<file path="src/rtl/vga_timing_pkg.sv">
// Shared raster types and the default 640x480@60 (25 MHz pixel clock) timing constants.
// The phase order ACT -> FP -> SYNC -> BP is common to both axes.
package vga_timing_pkg;

    typedef enum logic [1:0] {PH_ACT, PH_FP, PH_SYNC, PH_BP} phase_t;

    localparam int DEF_H_ACTIVE = 640;
    localparam int DEF_H_FP     = 16;
    localparam int DEF_H_SYNC   = 96;
    localparam int DEF_H_BP     = 48;
    localparam int DEF_V_ACTIVE = 480;
    localparam int DEF_V_FP     = 10;
    localparam int DEF_V_SYNC   = 2;
    localparam int DEF_V_BP     = 33;

    function automatic phase_t next_phase(input phase_t p);
        case (p)
            PH_ACT:  return PH_FP;
            PH_FP:   return PH_SYNC;
            PH_SYNC: return PH_BP;
            default: return PH_ACT;
        endcase
    endfunction

endpackage

</file>
<file path="src/rtl/vga_axis_cnt.sv">
// One raster axis: position counter plus phase FSM with a per-phase down-counter; advances on adv.
// wrap is combinational (adv on the last position) so the next axis can step on the same edge.
module vga_axis_cnt
    import vga_timing_pkg::*;
#(
    parameter int ACTIVE = DEF_H_ACTIVE,
    parameter int FP     = DEF_H_FP,
    parameter int SYNC   = DEF_H_SYNC,
    parameter int BP     = DEF_H_BP,
    parameter int W      = 12
) (
    input  logic         clk,
    input  logic         rst,
    input  logic         adv,
    output logic [W-1:0] cnt,
    output phase_t       phase,
    output logic         wrap
);

    localparam int TOTAL = ACTIVE + FP + SYNC + BP;

    logic [W-1:0] rem;

    function automatic logic [W-1:0] len_m1(input phase_t p);
        case (p)
            PH_ACT:  return W'(ACTIVE - 1);
            PH_FP:   return W'(FP - 1);
            PH_SYNC: return W'(SYNC - 1);
            default: return W'(BP - 1);
        endcase
    endfunction

    assign wrap = adv && (cnt == W'(TOTAL - 1));

    // rem expires in BP exactly when cnt hits TOTAL-1, so phase and cnt wrap together.
    always_ff @(posedge clk or posedge rst) begin
        if (rst) begin
            cnt   <= '0;
            phase <= PH_ACT;
            rem   <= len_m1(PH_ACT);
        end else if (adv) begin
            cnt <= wrap ? '0 : cnt + W'(1);
            if (rem == '0) begin
                phase <= next_phase(phase);
                rem   <= len_m1(next_phase(phase));
            end else begin
                rem <= rem - W'(1);
            end
        end
    end

endmodule

</file>
<file path="src/rtl/vga_pix_gen.sv">
// Free-running VGA pixel timing (x, y, hs, vs, de, line/frame start); all outputs registered, 1 clk behind counters.
// No backpressure; VGA_PIX_GEN_FRAME_CNT_EN adds the frame_cnt_o port and counter.
module vga_pix_gen
    import vga_timing_pkg::*;
#(
    parameter int   PIX_X_W     = 12,
    parameter int   PIX_Y_W     = 12,
    parameter int   H_ACTIVE    = DEF_H_ACTIVE,
    parameter int   H_FP        = DEF_H_FP,
    parameter int   H_SYNC      = DEF_H_SYNC,
    parameter int   H_BP        = DEF_H_BP,
    parameter int   V_ACTIVE    = DEF_V_ACTIVE,
    parameter int   V_FP        = DEF_V_FP,
    parameter int   V_SYNC      = DEF_V_SYNC,
    parameter int   V_BP        = DEF_V_BP,
    parameter logic HS_POL      = 1'b0,
    parameter logic VS_POL      = 1'b0,
    parameter int   FRAME_CNT_W = 8
) (
    input  logic               clk_25_i,
    input  logic               rst_i,
    output logic [PIX_X_W-1:0] pix_x_o,
    output logic [PIX_Y_W-1:0] pix_y_o,
    output logic               pix_hs_o,
    output logic               pix_vs_o,
    output logic               pix_de_o,
    output logic               line_start_o,
    output logic               frame_start_o
`ifdef VGA_PIX_GEN_FRAME_CNT_EN
    ,
    output logic [FRAME_CNT_W-1:0] frame_cnt_o
`endif
);

    localparam int H_TOTAL = H_ACTIVE + H_FP + H_SYNC + H_BP;
    localparam int V_TOTAL = V_ACTIVE + V_FP + V_SYNC + V_BP;

    if (H_ACTIVE < 1 || H_FP < 1 || H_SYNC < 1 || H_BP < 1 ||
        V_ACTIVE < 1 || V_FP < 1 || V_SYNC < 1 || V_BP < 1) begin : g_bad_len
        $error("vga_pix_gen: every timing length must be >= 1");
    end
    if (H_TOTAL > 2**PIX_X_W) begin : g_bad_x
        $error("vga_pix_gen: H_TOTAL does not fit in PIX_X_W");
    end
    if (V_TOTAL > 2**PIX_Y_W) begin : g_bad_y
        $error("vga_pix_gen: V_TOTAL does not fit in PIX_Y_W");
    end
    if (FRAME_CNT_W < 1) begin : g_bad_fc
        $error("vga_pix_gen: FRAME_CNT_W must be >= 1");
    end

    logic [PIX_X_W-1:0] h_cnt;
    logic [PIX_Y_W-1:0] v_cnt;
    phase_t             h_phase;
    phase_t             v_phase;
    logic               h_wrap;
    logic               v_wrap;
    logic               boot;
    logic               v_wrap_q;

    vga_axis_cnt #(
        .ACTIVE (H_ACTIVE),
        .FP     (H_FP),
        .SYNC   (H_SYNC),
        .BP     (H_BP),
        .W      (PIX_X_W)
    ) u_h (
        .clk    (clk_25_i),
        .rst    (rst_i),
        .adv    (1'b1),
        .cnt    (h_cnt),
        .phase  (h_phase),
        .wrap   (h_wrap)
    );

    vga_axis_cnt #(
        .ACTIVE (V_ACTIVE),
        .FP     (V_FP),
        .SYNC   (V_SYNC),
        .BP     (V_BP),
        .W      (PIX_Y_W)
    ) u_v (
        .clk    (clk_25_i),
        .rst    (rst_i),
        .adv    (h_wrap),
        .cnt    (v_cnt),
        .phase  (v_phase),
        .wrap   (v_wrap)
    );

    // Counters sit at (0,0) either straight out of reset (boot) or the cycle after a vertical wrap.
    always_ff @(posedge clk_25_i or posedge rst_i) begin
        if (rst_i) begin
            pix_x_o       <= '0;
            pix_y_o       <= '0;
            pix_de_o      <= 1'b0;
            pix_hs_o      <= ~HS_POL;
            pix_vs_o      <= ~VS_POL;
            line_start_o  <= 1'b0;
            frame_start_o <= 1'b0;
            boot          <= 1'b1;
            v_wrap_q      <= 1'b0;
        end else begin
            pix_x_o       <= h_cnt;
            pix_y_o       <= v_cnt;
            pix_de_o      <= (h_phase == PH_ACT) && (v_phase == PH_ACT);
            pix_hs_o      <= (h_phase == PH_SYNC) ? HS_POL : ~HS_POL;
            pix_vs_o      <= (v_phase == PH_SYNC) ? VS_POL : ~VS_POL;
            line_start_o  <= (h_cnt == '0);
            frame_start_o <= boot | v_wrap_q;
            boot          <= 1'b0;
            v_wrap_q      <= v_wrap;
        end
    end

`ifdef VGA_PIX_GEN_FRAME_CNT_EN
    // Only wrap-driven frame starts count, so the first frame after reset reads 0.
    always_ff @(posedge clk_25_i or posedge rst_i) begin
        if (rst_i) begin
            frame_cnt_o <= '0;
        end else if (v_wrap_q) begin
            frame_cnt_o <= frame_cnt_o + FRAME_CNT_W'(1);
        end
    end
`endif

endmodule

</file>
<file path="config.mk">
export PLATFORM = asap7
export DESIGN_NAME = vga_pix_gen
export DESIGN_NICKNAME = d
export VERILOG_FILES = /design/src/rtl/vga_timing_pkg.sv /design/src/rtl/vga_axis_cnt.sv /design/src/rtl/vga_pix_gen.sv
export SDC_FILE = /design/constraint.sdc
export NUM_CORES = 1
export LEC_CHECK = 0
export ABC_AREA = 1
export BUFFER_PORTS_ARGS = -buffer_cell BUFx3_ASAP7_75t_R
export CAP_MARGIN = 10
export CORE_MARGIN = 1.5
export CORE_UTILIZATION = 55
export CORNER = WC
export DETAILED_ROUTE_END_ITERATION = 8
export PLACE_DENSITY = 0.78
export SYNTH_ARGS = -nofsm -noshare
export SYNTH_HDL_FRONTEND = slang
export SYNTH_SLANG_ARGS = --single-unit
</file>
<file path="constraint.sdc">
# times in ps, capacitances in fF
create_clock -name clk_25_i -period 610 [get_ports clk_25_i]
set_input_delay 122 -clock clk_25_i [delete_from_list [all_inputs] [get_ports clk_25_i]]
set_output_delay 122 -clock clk_25_i [all_outputs]
set_load 0.5 [all_outputs]
</file>
After elaboration in Yosys (flattened, before gate mapping)
Index checks and enable logic that the tools add are counted.

cells by class
  add/sub/neg operators = 4
  eq/ne operators = 10
  muxes and demuxes = 13
  bitwise gates (word level) = 1
  reduce and logical (&&, ||, !) cells = 10

operator list
  kind                     count
  $mux W12                 4
  $logic_not A12 Y1        3
  $pmux W10 S3             1
  $pmux W9 S3              1
  $add A12 B1 Y12 const B  2
  $eq A12 B10 Y1 const B   2
  $sub A12 B1 Y12 const B  2
  $pmux W2 S3              2
  $eq A2 B1 Y1 const B     4
  $eq A2 B2 Y1 const B     4
  $logic_not A2 Y1         4
  $mux W2                  3
  $logic_and A1 B1 Y1      2
  $mux W1                  2
  $reduce_and A2 Y1        1
  $or A1 B1 Y1             1

storage, ports and cells
  register bits after elaboration = 83
  bits of input ports = 2
  output and inout bits = 29
  logic and storage cells = 53

Longest topological paths before layout
Gate-level depths: netlist (run 1).

  depth after elaboration = 7
  gate-level depth with buffers = 8
  mapped depth without buffers = 8

By module
Synthesis (run 1) repeated with hierarchy kept, for this count alone.

unflattened totals
  cell total of the unflattened synthesis = 425
  area, all modules = 62.971 µm²

by module, submodules not included
  module               times used  cells an instance  area each (µm²)  seq. area each (µm²)
  vga_axis_cnt at u_h  1           173                24.582           9.856
  vga_axis_cnt at u_v  1           171                23.692           9.856
  vga_pix_gen          1           81                 14.697           11.751

Worst setup path after synthesis (run 1)
No wires, ideal clock.

  kind = reg-to-reg
  start point = register u_v.rem[0]
  end point = register u_v.rem[9]
  setup time = 38.4 ps
  arrival time = 344.8 ps
  data required time = 571.6 ps
  slack = 226.8 ps
  stages on the path, launching flop included = 7
  path buffers = 0
  clock period less this slack = 383.2 ps
  cell sequence = DFFASRHQNx1 > AND3x1 > NAND2x2 > NOR2x2 > NAND2x2 > OAI21x1 > OAI21x1

between the ends
  longest elaborated chain between the ends = 2
  elaborated cells between the ends (all ways) = 3
  those cells by class = add/sub (1); mux (1); reduce/logical (1)

ends and longest elaborated chain
  what                                                  line                                    text
  start: declaration                                    vga_axis_cnt.sv:22                      logic [W-1:0] rem;
  start signal: assignment                              vga_axis_cnt.sv:40                      rem <= len_m1(PH_ACT);
  start signal: assignment                              vga_axis_cnt.sv:45                      rem <= len_m1(next_phase(phase));
  start signal: assignment                              vga_axis_cnt.sv:47                      rem <= rem - W'(1);
  $sub A12 B1 Y12 or $logic_not A12 Y1 (tied branches)  vga_axis_cnt.sv:47, vga_axis_cnt.sv:43
  $mux W12 (*)                                          vga_axis_cnt.sv:43                      if (rem == '0) begin

Mark *: on every way between the ends. The rest lies on a longest branch, timed or not.
A chain may end at the register's enable or synchronous reset.

Worst setup path after layout (run 1)
  start point = register u_h.cnt[1]
  end point = register u_v.rem[1]

between the ends
  longest elaborated chain between the ends = 1

ends and longest elaborated chain
  what                      line                text
  start: declaration        vga_axis_cnt.sv:15  output logic [W-1:0] cnt,
  start signal: assignment  vga_axis_cnt.sv:42  cnt <= wrap ? '0 : cnt + W'(1);
  $eq A12 B10 Y1            vga_axis_cnt.sv:33  assign wrap = adv && (cnt == W'(TOTAL - 1));

No other way between the ends.

==> results of run 1 <==
-- stage by stage --
step	utilization (%)	power (mW)	hold slack, ps	worst slack, ps
after floorplan	-	0.0829	68.7	209
after global placement	64.6	0.0838	69.9	184
after detailed placement	64.6	0.0839	70.7	170
after CTS	65.8	0.148	45.5	166
after global routing	65.8	0.152	38.6	143
final	65.8	0.147	44.1	167
-- report_power, final --
part           internal, mW  switching, mW  total (mW)
clock                0.0220         0.0435      0.0655
combinational      0.000397        0.00545     0.00645
sequential           0.0747      0.0000545      0.0749
-- cell families after synthesis --
family,after synthesis,synth area share (%)
AND/OR/NAND/NOR,161,26.5
flip-flops,83,50.6
buffers and inverters,82,6.61
AO/OA/AOI/OAI,52,9.25
XOR/XNOR,27,6.96
other,2,0.141
-- worst max-delay path: cells and delay by family (launching register included) --
family / cells / cell delay, ps
buffers and inverters: 1 / 39
flip-flops: 1 / 127
AND/OR/NAND/NOR: 7 / 246
-- cell type report --
cell class,count,area [µm²]
Tie cell,84,3.67
Inverter,75,3.44
Clock buffer,11,0.933
Multi-Input combinational cell,240,26.6
Clock inverter,5,0.437
Fill cell,563,37.1
Timing Repair Buffer,32,2.77
Tap cell,76,2.22
Sequential cell,83,31.5
-- metal layers --
layer / track usage (%) / vias to the layer above / wire length, µm
M7: 0 / - / 0
M5: 2.45 / 0 / 26
M3: 12.9 / 111 / 460
M2: 14.8 / 2015 / 363
M4: 1.58 / 31 / 51
M1: - / 1392 / -
M6: 0 / 0 / 0
-- worst paths after layout --
check	endpoint	slack [ps]
min reg2reg	frame_start_o	68
min	pix_y_o[4]	44
min in group clk_25_i	frame_start_o	68
max reg2reg	u_v.rem[1]	167
max in group asynchronous	u_h.cnt[10]	372
max	u_v.rem[1]	167
-- state kept, by name (all words and copies together), names as in the netlist --
register	flops
boot	1
frame_start_o	1
line_start_o	1
pix_de_o	1
pix_hs_o	1
pix_vs_o	1
pix_x_o	12
pix_y_o	12
u_h.cnt	12
u_h.phase	2
u_h.rem	12
u_v.cnt	12
u_v.phase	2
u_v.rem	12
v_wrap_q	1
-- layout by cell type, fill, tap and decap left out, types with 2 or more instances in the layout --
master / n
XOR2x2: 21
NAND3x2: 2
OA21x2: 5
OAI21x1: 23
AOI21x1: 14
TIEHIx1: 83
AND3x1: 12
BUFx3: 30
NAND2x1: 48
INVx1: 69
AO21x1: 9
OR3x1: 3
BUFx2: 12
AND2x4: 2
INVx4: 2
INVx5: 2
AND2x2: 21
NOR3x1: 5
XNOR2x2: 6
DFFASRHQNx1: 83
NOR2x1: 39
NAND2x2: 6
NOR2x2: 5
INVx2: 2
INVx3: 5
NAND3x1: 10
AND4x1: 7
==> flow_metrics.env, run 1 <==
export IMPL_fin_tns_setup_ps=0
export IMPL_grt_total_usage_pct=6.47
export IMPL_rsz0062_at_grt="false"
export IMPL_clock_sinks=83
export IMPL_synth_async_sr_flop_share_pct=100
export IMPL_ys_ff_latch=83
export IMPL_numCtsBuffers=9
export IMPL_post_cts_resized=0
export IMPL_p_leak_nw=796
export IMPL_synth_area_um2=62.2
export IMPL_critPathKind="flip-flop to flip-flop"
export IMPL_crit_path_cell_trace="NOR2x2 -> NAND3x2 -> NOR2x2 -> NAND2x2 -> INVx3 -> NAND2x2 -> NAND2x1 -> NAND2x1"
export IMPL_finalCriticalPeriod_ps=443
export IMPL_overflow=0
export IMPL_h_tree_depth=3
export IMPL_fmax_ghz=2.26
export IMPL_drtPass1Iterations=2
export IMPL_ir_worst_vdd_uv=1260
export IMPL_num_vias=3549
export IMPL_grt_start_max_net_pins=50
export IMPL_diodes=0
export IMPL_reg2reg_depth=8
export IMPL_synth_top_area_cell="DFFASRHQNx1"
export IMPL_ys_top_cells_by_area="DFFASRHQNx1 (51%), NAND2x1 (6.7%), NOR2x1 (5.5%)"
export IMPL_clock_latency_ps=102
export IMPL_gp_congestion=0.533
export IMPL_rr_startpoint="u_h.cnt[1]"
export IMPL_outcome="complete, no violations"
export IMPL_cp_max_fo=12
export IMPL_drive_gt1_share_pct=23.0
export IMPL_portBuffers=30
export IMPL_synth_seq_area_share_pct=50.6
export IMPL_hold_buffers=0
export IMPL_final_max_slew_violation_count=0
export IMPL_fin_skew_ps=11.0
export IMPL_dp_cells=590
export IMPL_avgSynthCellArea_um2=0.153
export IMPL_io_pins=31
export IMPL_hp_class="input port to asynchronous set/reset pin"
export IMPL_start_util_pct=57.3
export IMPL_endpoint_kind="flip-flop"
export IMPL_worstMarginPinSlew_ps=201
export IMPL_clk_path_buf_depth=2
export IMPL_ys_top_cells_by_count="DFFASRHQNx1 (83), INVx1 (70), NAND2x1 (48)"
export IMPL_wl_per_cell_um=1.49
export IMPL_synthDominantCellAreaShare_pct=50.6
export IMPL_crit_arrival_ps=516
export IMPL_dpl_hpwl_um=693
export IMPL_crit_slowest_cell="DFFASRHQNx1"
export IMPL_yosys_warnings=1
export IMPL_avgViaCountPerCell=5.86
export IMPL_stdcell_count=606
export IMPL_placed_cell_area_um2=70.1
export IMPL_drc=0
export IMPL_grt_pass1_wl_um=1570
export IMPL_setup_viol=0
export IMPL_cp_startpoint="u_h.cnt[1]"
export IMPL_worstSetupStartpointType="flip-flop"
export IMPL_dr_first_iter_drc_count=58
export IMPL_core_area_um2=109
export IMPL_die_y_um=13.6
export IMPL_hold_viol=0
export IMPL_grt_pass1_vias=3475
export IMPL_nets=527
export IMPL_synthToLayoutAreaGrowth_pct=14.9
export IMPL_ys_flop_type="DFFASRHQNx1"
export IMPL_critPathMaxStageDelay_ps=127
export IMPL_netlist_instances=407
export IMPL_wirelength_um=901
export IMPL_required_ps=683
export IMPL_maxCapViolations=0
export IMPL_cts_clk_slew_worst_paths_ps=65
export IMPL_final_cell_area_um2=71.5
export IMPL_cts_setup_buffers=0
export IMPL_core_rowCount=38
export IMPL_synth_most_common_cell="DFFASRHQNx1"
export IMPL_die_w_um=13.6
export IMPL_yosysUniqueCellTypes=30
export IMPL_drt_antenna_violating_nets=0
export IMPL_tritoncts="built"
export IMPL_powerDensity_nw_per_um2=2050
export IMPL_slew_headroom_pct=37.3
export IMPL_die_area_um2=186
export IMPL_cts_root_buf="BUFx2"
export IMPL_period_share_pct=72.6
No activity file was read; power rests on OpenSTA's default activity.
==> inputs of run 2 (changes only) <==
--- a/config.mk
+++ b/config.mk
@@ -9,10 +9,10 @@
 export BUFFER_PORTS_ARGS = -buffer_cell BUFx3_ASAP7_75t_R
 export CAP_MARGIN = 10
 export CORE_MARGIN = 1.5
-export CORE_UTILIZATION = 55
+export CORE_UTILIZATION = 61
 export CORNER = WC
 export DETAILED_ROUTE_END_ITERATION = 8
-export PLACE_DENSITY = 0.78
+export PLACE_DENSITY = 0.82
 export SYNTH_ARGS = -nofsm -noshare
 export SYNTH_HDL_FRONTEND = slang
 export SYNTH_SLANG_ARGS = --single-unit
==> constraint.sdc (replaced) <==
# times in ps, capacitances in fF
create_clock -name clk_25_i -period 426 [get_ports clk_25_i]
set_input_delay 85.2 -clock clk_25_i [delete_from_list [all_inputs] [get_ports clk_25_i]]
set_output_delay 85.2 -clock clk_25_i [all_outputs]
set_load 0.5 [all_outputs]
==> flow_metrics.env, run 2 (synthesized netlist as in run 1, its figures left out) <==
export IMPL_clock_latency_ps=100
export IMPL_cts_root_buf="BUFx2"
export IMPL_tritoncts="built"
export IMPL_drt_antenna_violating_nets=0
export IMPL_drtPass1Iterations=3
export IMPL_grt_start_max_net_pins=34
export IMPL_hold_viol=0
export IMPL_endpoint_kind="flip-flop"
export IMPL_crit_slowest_cell="DFFASRHQNx1"
export IMPL_powerDensity_nw_per_um2=3000
export IMPL_start_util_pct=63.7
export IMPL_num_vias=3700
export IMPL_die_y_um=13.1
export IMPL_diodes=0
export IMPL_maxCapViolations=0
export IMPL_grt_total_usage_pct=6.94
export IMPL_most_common_layout_cells="DFFASRHQNx1 (83), TIEHIx1 (83), INVx1 (69)"
export IMPL_wirelength_um=925
export IMPL_cts_clk_slew_worst_paths_ps=65
export IMPL_die_area_um2=172
export IMPL_final_max_slew_violation_count=0
export IMPL_cpMostUsedCell="NOR2x1"
export IMPL_grt_pass1_wl_um=1550
export IMPL_critPathKind="flip-flop to flip-flop"
export IMPL_overflow=0
export IMPL_dpl_hpwl_um=721
export IMPL_die_w_um=13.1
export IMPL_setup_viol=0
export IMPL_crit_arrival_ps=478
export IMPL_clk_path_buf_depth=2
export IMPL_drc=0
export IMPL_nets=552
export IMPL_h_tree_depth=3
export IMPL_avgViaCountPerCell=5.90
export IMPL_synthToLayoutAreaGrowth_pct=18.6
export IMPL_period_share_pct=95.3
export IMPL_slew_headroom_pct=57.7
export IMPL_portBuffers=30
export IMPL_hp_class="input port to asynchronous set/reset pin"
export IMPL_fin_tns_setup_ps=0
export IMPL_core_area_um2=97.6
export IMPL_post_cts_resized=0
export IMPL_dr_first_iter_drc_count=70
export IMPL_finalCriticalPeriod_ps=406
export IMPL_rsz0062_at_grt="false"
export IMPL_core_rowCount=36
export IMPL_final_cell_area_um2=73.8
export IMPL_fmax_ghz=2.46
export IMPL_fin_skew_ps=10.6
export IMPL_wl_per_cell_um=1.48
export IMPL_grt_pass1_vias=3430
export IMPL_placed_cell_area_um2=71.5
export IMPL_gp_congestion=0.532
export IMPL_worstSetupStartpointType="flip-flop"
export IMPL_required_ps=498
export IMPL_worstMarginPinSlew_ps=135
export IMPL_reg2reg_depth=7
export IMPL_clock_sinks=83
export IMPL_cp_max_fo=5
export IMPL_ir_worst_vdd_uv=1540
export IMPL_io_pins=31
export IMPL_outcome="complete, no violations"
export IMPL_numCtsBuffers=9
export IMPL_drive_gt1_share_pct=26.5
export IMPL_critPathMaxStageDelay_ps=139
export IMPL_fin_total_pwr_mw=0.222
export IMPL_p_leak_nw=849
export IMPL_crit_path_cell_trace="NAND2x2 -> NOR2x1 -> NAND3x1 -> INVx1 -> AOI21x1 -> NOR2x1 -> OAI21x1"
-- run 2: cell types whose count changed in the layout (fill, tap and decap cells not counted), sizes merged --
cell / before / now
BUF: 43 / 69
CKINVDC: 0 / 1
INV: 80 / 78
-- run 2: layer usage --
layer,vias to the layer above,wire length (µm),part of all wire (%),track usage (%)
M6,0,0,0,0
M5,0,21,2.3,1.87
M7,-,0,0,0
M4,29,66,7.1,1.79
M2,2073,348,38,15.8
M3,156,489,53,14.5
M1,1442,-,-,-
-- run 2: layout make-up --
cell class                 count  area [µm²]
inverter                      75        3.44
multi-input combinational    240        26.6
fill                         478        23.8
tie                           84        3.67
timing repair buffer          57        4.78
clock inverter                 4       0.554
sequential                    83        31.5
clock buffer                  12        1.24
tap                           72        2.10
-- run 2: critical path, delay by kind of cell, from the launching register on --
| kind | cells | cell delay, ps |
|---|---|---|
| DFF | 1 | 139 |
| and+or+nand+nor | 4 | 151 |
| AOI/OAI and AO/OA | 2 | 47 |
| buffers and inverters | 1 | 42 |
-- run 2: per-stage QoR --
stage | std cells | hold slack [ps] | setup slack (ps) | util [%]
6_report | 627 | 23.1 | 20.1 | 75.6
5_1_grt | 627 | 18.7 | 0.968 | 75.6
4_1_cts | 621 | 22.8 | 13.0 | 75.2
3_5_place_dp | 604 | 70.2 | 23.5 | 73.3
3_3_place_gp | 604 | 69.4 | 28.8 | 73.3
2_1_floorplan | 489 | 68.7 | 42.8 | -
-- run 2: report_power, final --
| group | internal [mW] | switching [mW] | leakage, nW | total, mW |
|---|---|---|---|---|
| combinational | 0.00117 | 0.00798 | 656 | 0.00980 |
| clock | 0.0426 | 0.0622 | 25.7 | 0.105 |
| sequential | 0.107 | 0.0000723 | 167 | 0.107 |
| total | 0.151 | 0.0703 | 849 | 0.222 |
-- run 2: repair_timing --
item / in CTS / in global routing
setup endpoints to repair: 0 / 10
hold buffers: 1 / 0
setup buffers: 0 / 6
hold endpoints to repair: 8 / 0
-- run 2: final timing paths --
path                            start       endpoint  slack [ps]
max in group asynchronous       rst_i     u_v.rem[8]         257
min in group clk_25_i        v_wrap_q  frame_start_o          65
max                        u_v.rem[0]     u_v.rem[5]          20
min reg2reg                  v_wrap_q  frame_start_o          65
min                             rst_i    pix_y_o[10]          23
max reg2reg                u_v.rem[0]     u_v.rem[5]          20
==> inputs of run 3 (changes only) <==
--- a/config.mk
+++ b/config.mk
@@ -8,11 +8,13 @@
 export ABC_AREA = 1
 export BUFFER_PORTS_ARGS = -buffer_cell BUFx3_ASAP7_75t_R
 export CAP_MARGIN = 10
+export CORE_ASPECT_RATIO = 1.75
 export CORE_MARGIN = 1.5
 export CORE_UTILIZATION = 61
 export CORNER = WC
 export DETAILED_ROUTE_END_ITERATION = 8
 export PLACE_DENSITY = 0.82
+export SLEW_MARGIN = 15
 export SYNTH_ARGS = -nofsm -noshare
 export SYNTH_HDL_FRONTEND = slang
 export SYNTH_SLANG_ARGS = --single-unit
==> flow_metrics.env, run 3 (synthesized netlist as in run 1, its figures left out) <==
export IMPL_outcome="complete, no violations"
export IMPL_drt_antenna_violating_nets=0
export IMPL_rr_startpoint="u_v.rem[3]"
export IMPL_grt_pass1_vias=3583
export IMPL_die_area_um2=174
export IMPL_tritoncts="built"
export IMPL_period_share_pct=95.4
export IMPL_hp_class="input port to asynchronous set/reset pin"
export IMPL_grt_total_usage_pct=7.00
export IMPL_cts_setup_buffers=0
export IMPL_clockPowerShare_pct=48.1
export IMPL_p_int_mw=0.159
export IMPL_clock_latency_ps=94
export IMPL_post_cts_resized=0
export IMPL_clock_sinks=83
export IMPL_reg2reg_to="u_v.rem[6]"
export IMPL_r2r_slack_ps=20
export IMPL_h_tree_depth=3
export IMPL_hold_viol=0
export IMPL_overflow=0
export IMPL_fin_skew_ps=8.35
export IMPL_comb_power_share_pct=4.2
export IMPL_io_pins=31
export IMPL_fin_total_pwr_mw=0.226
export IMPL_start_util_pct=61.8
export IMPL_switching_share_pct=29.1
export IMPL_worstSetupStartpointType="flip-flop"
export IMPL_worstMarginPinSlew_ps=142
export IMPL_wl_per_cell_um=1.42
export IMPL_grt_pass1_wl_um=1570
export IMPL_diodes=0
export IMPL_cts_root_buf="BUFx4"
export IMPL_powerDensity_nw_per_um2=3060
export IMPL_dr_first_iter_drc_count=113
export IMPL_drive_gt1_share_pct=25.4
export IMPL_fmax_ghz=2.46
export IMPL_rsz0062_at_grt="false"
export IMPL_numCtsBuffers=9
export IMPL_fillers=504
export IMPL_clk_path_buf_depth=2
export IMPL_portBuffers=30
export IMPL_slew_headroom_pct=55.7
export IMPL_core_rowCount=49
export IMPL_synthToLayoutAreaGrowth_pct=18.8
export IMPL_die_y_um=16.4
export IMPL_nets=544
export IMPL_hold_buffers=0
export IMPL_grt_start_max_net_pins=35
export IMPL_required_ps=487
export IMPL_switchingPower_mw=0.0657
export IMPL_drc=0
export IMPL_p_leak_nw=843
export IMPL_finalCriticalPeriod_ps=406
export IMPL_ir_worst_vdd_uv=1390
export IMPL_gp_congestion=0.528
export IMPL_wirelength_um=914
export IMPL_core_area_um2=101
export IMPL_reg2reg_depth=7
export IMPL_cp_max_fo=7
export IMPL_die_w_um=10.6
export IMPL_seqPwrFrac_pct=47.6
export IMPL_num_vias=3596
export IMPL_crit_arrival_ps=468
export IMPL_final_max_slew_violation_count=0
export IMPL_fin_tns_setup_ps=0
export IMPL_drtPass1Iterations=2
export IMPL_endpoint_kind="flip-flop"
export IMPL_most_common_layout_cells="DFFASRHQNx1 (83), TIEHIx1 (83), INVx1 (69)"
export IMPL_cts_clk_slew_worst_paths_ps=36
export IMPL_avgViaCountPerCell=5.58
export IMPL_critPathKind="flip-flop to flip-flop"
export IMPL_dpl_hpwl_um=734
export IMPL_maxCapViolations=0
export IMPL_setup_viol=0
-- run 3: cell types whose count changed in the layout (fill, tap and decap cells not counted), sizes merged --
cell / change
BUF: -7
CKINVDC: -1
-- run 3: power groups by stage --
stage | clock network, mW | registers (mW) | logic (mW)
after floorplan | 0 | 0.111 | 0.00737
after global placement | 0 | 0.111 | 0.00929
after detailed placement | 0 | 0.111 | 0.00936
after CTS | 0.111 | 0.108 | 0.00937
after global routing | 0.116 | 0.107 | 0.0105
final | 0.109 | 0.108 | 0.00960
-- run 3: worst max path at each step --
stage / slack (ps) / end / cells past startpoint / start
after detailed placement: 21 / u_v.rem[6] / 7 / u_v.rem[3]
after CTS: 17 / u_v.rem[6] / 7 / u_v.rem[3]
final: 20 / u_v.rem[6] / 7 / u_v.rem[3]
after floorplan: 43 / u_v.rem[9] / 6 / u_v.rem[0]
after global routing: 4 / u_v.rem[9] / 6 / u_v.rem[1]
after global placement: 25 / u_v.rem[6] / 7 / u_v.rem[3]
-- run 3: worst max-delay path, stage by stage (launching register included) --
cell	delay, ps
DFFASRHQNx1	128
NAND2x2	34
NOR2x1	30
NAND2x2	43
NOR2x2	34
NAND2x2	49
OAI21x1	36
AOI21x1	20
-- run 3: routing by layer --
metal	GRT usage, %	vias up	wire length [µm]
M7	0	-	0
M6	0	0	0
M5	2.30	0	29
M4	1.80	27	48
M3	16.7	140	543
M2	12.8	2003	292
M1	-	1426	-
-- run 3: cell type report --
class	instances	area [µm²]	area share (%)
Sequential cell	83	31.5	42.6
Multi-Input combinational cell	240	26.6	35.9
Timing Repair Buffer	49	4.23	5.72
Tie cell	84	3.67	4.97
Inverter	75	3.44	4.65
Tap cell	98	2.86	3.87
Clock buffer	13	1.47	1.99
Clock inverter	3	0.233	0.316
-- run 3: through the flow --
stage	hold WS, ps	utilization [%]	cell area [µm²]	worst slack [ps]	cells
6_report	10.2	73.4	73.9	19.7	645
5_1_grt	6.00	73.4	73.9	3.78	645
3_5_place_dp	72.1	71.7	72.2	20.8	629
2_1_floorplan	68.7	-	65.8	42.8	489
4_1_cts	7.58	73.4	73.9	17.3	645
3_3_place_gp	70.9	71.7	72.2	25.5	629
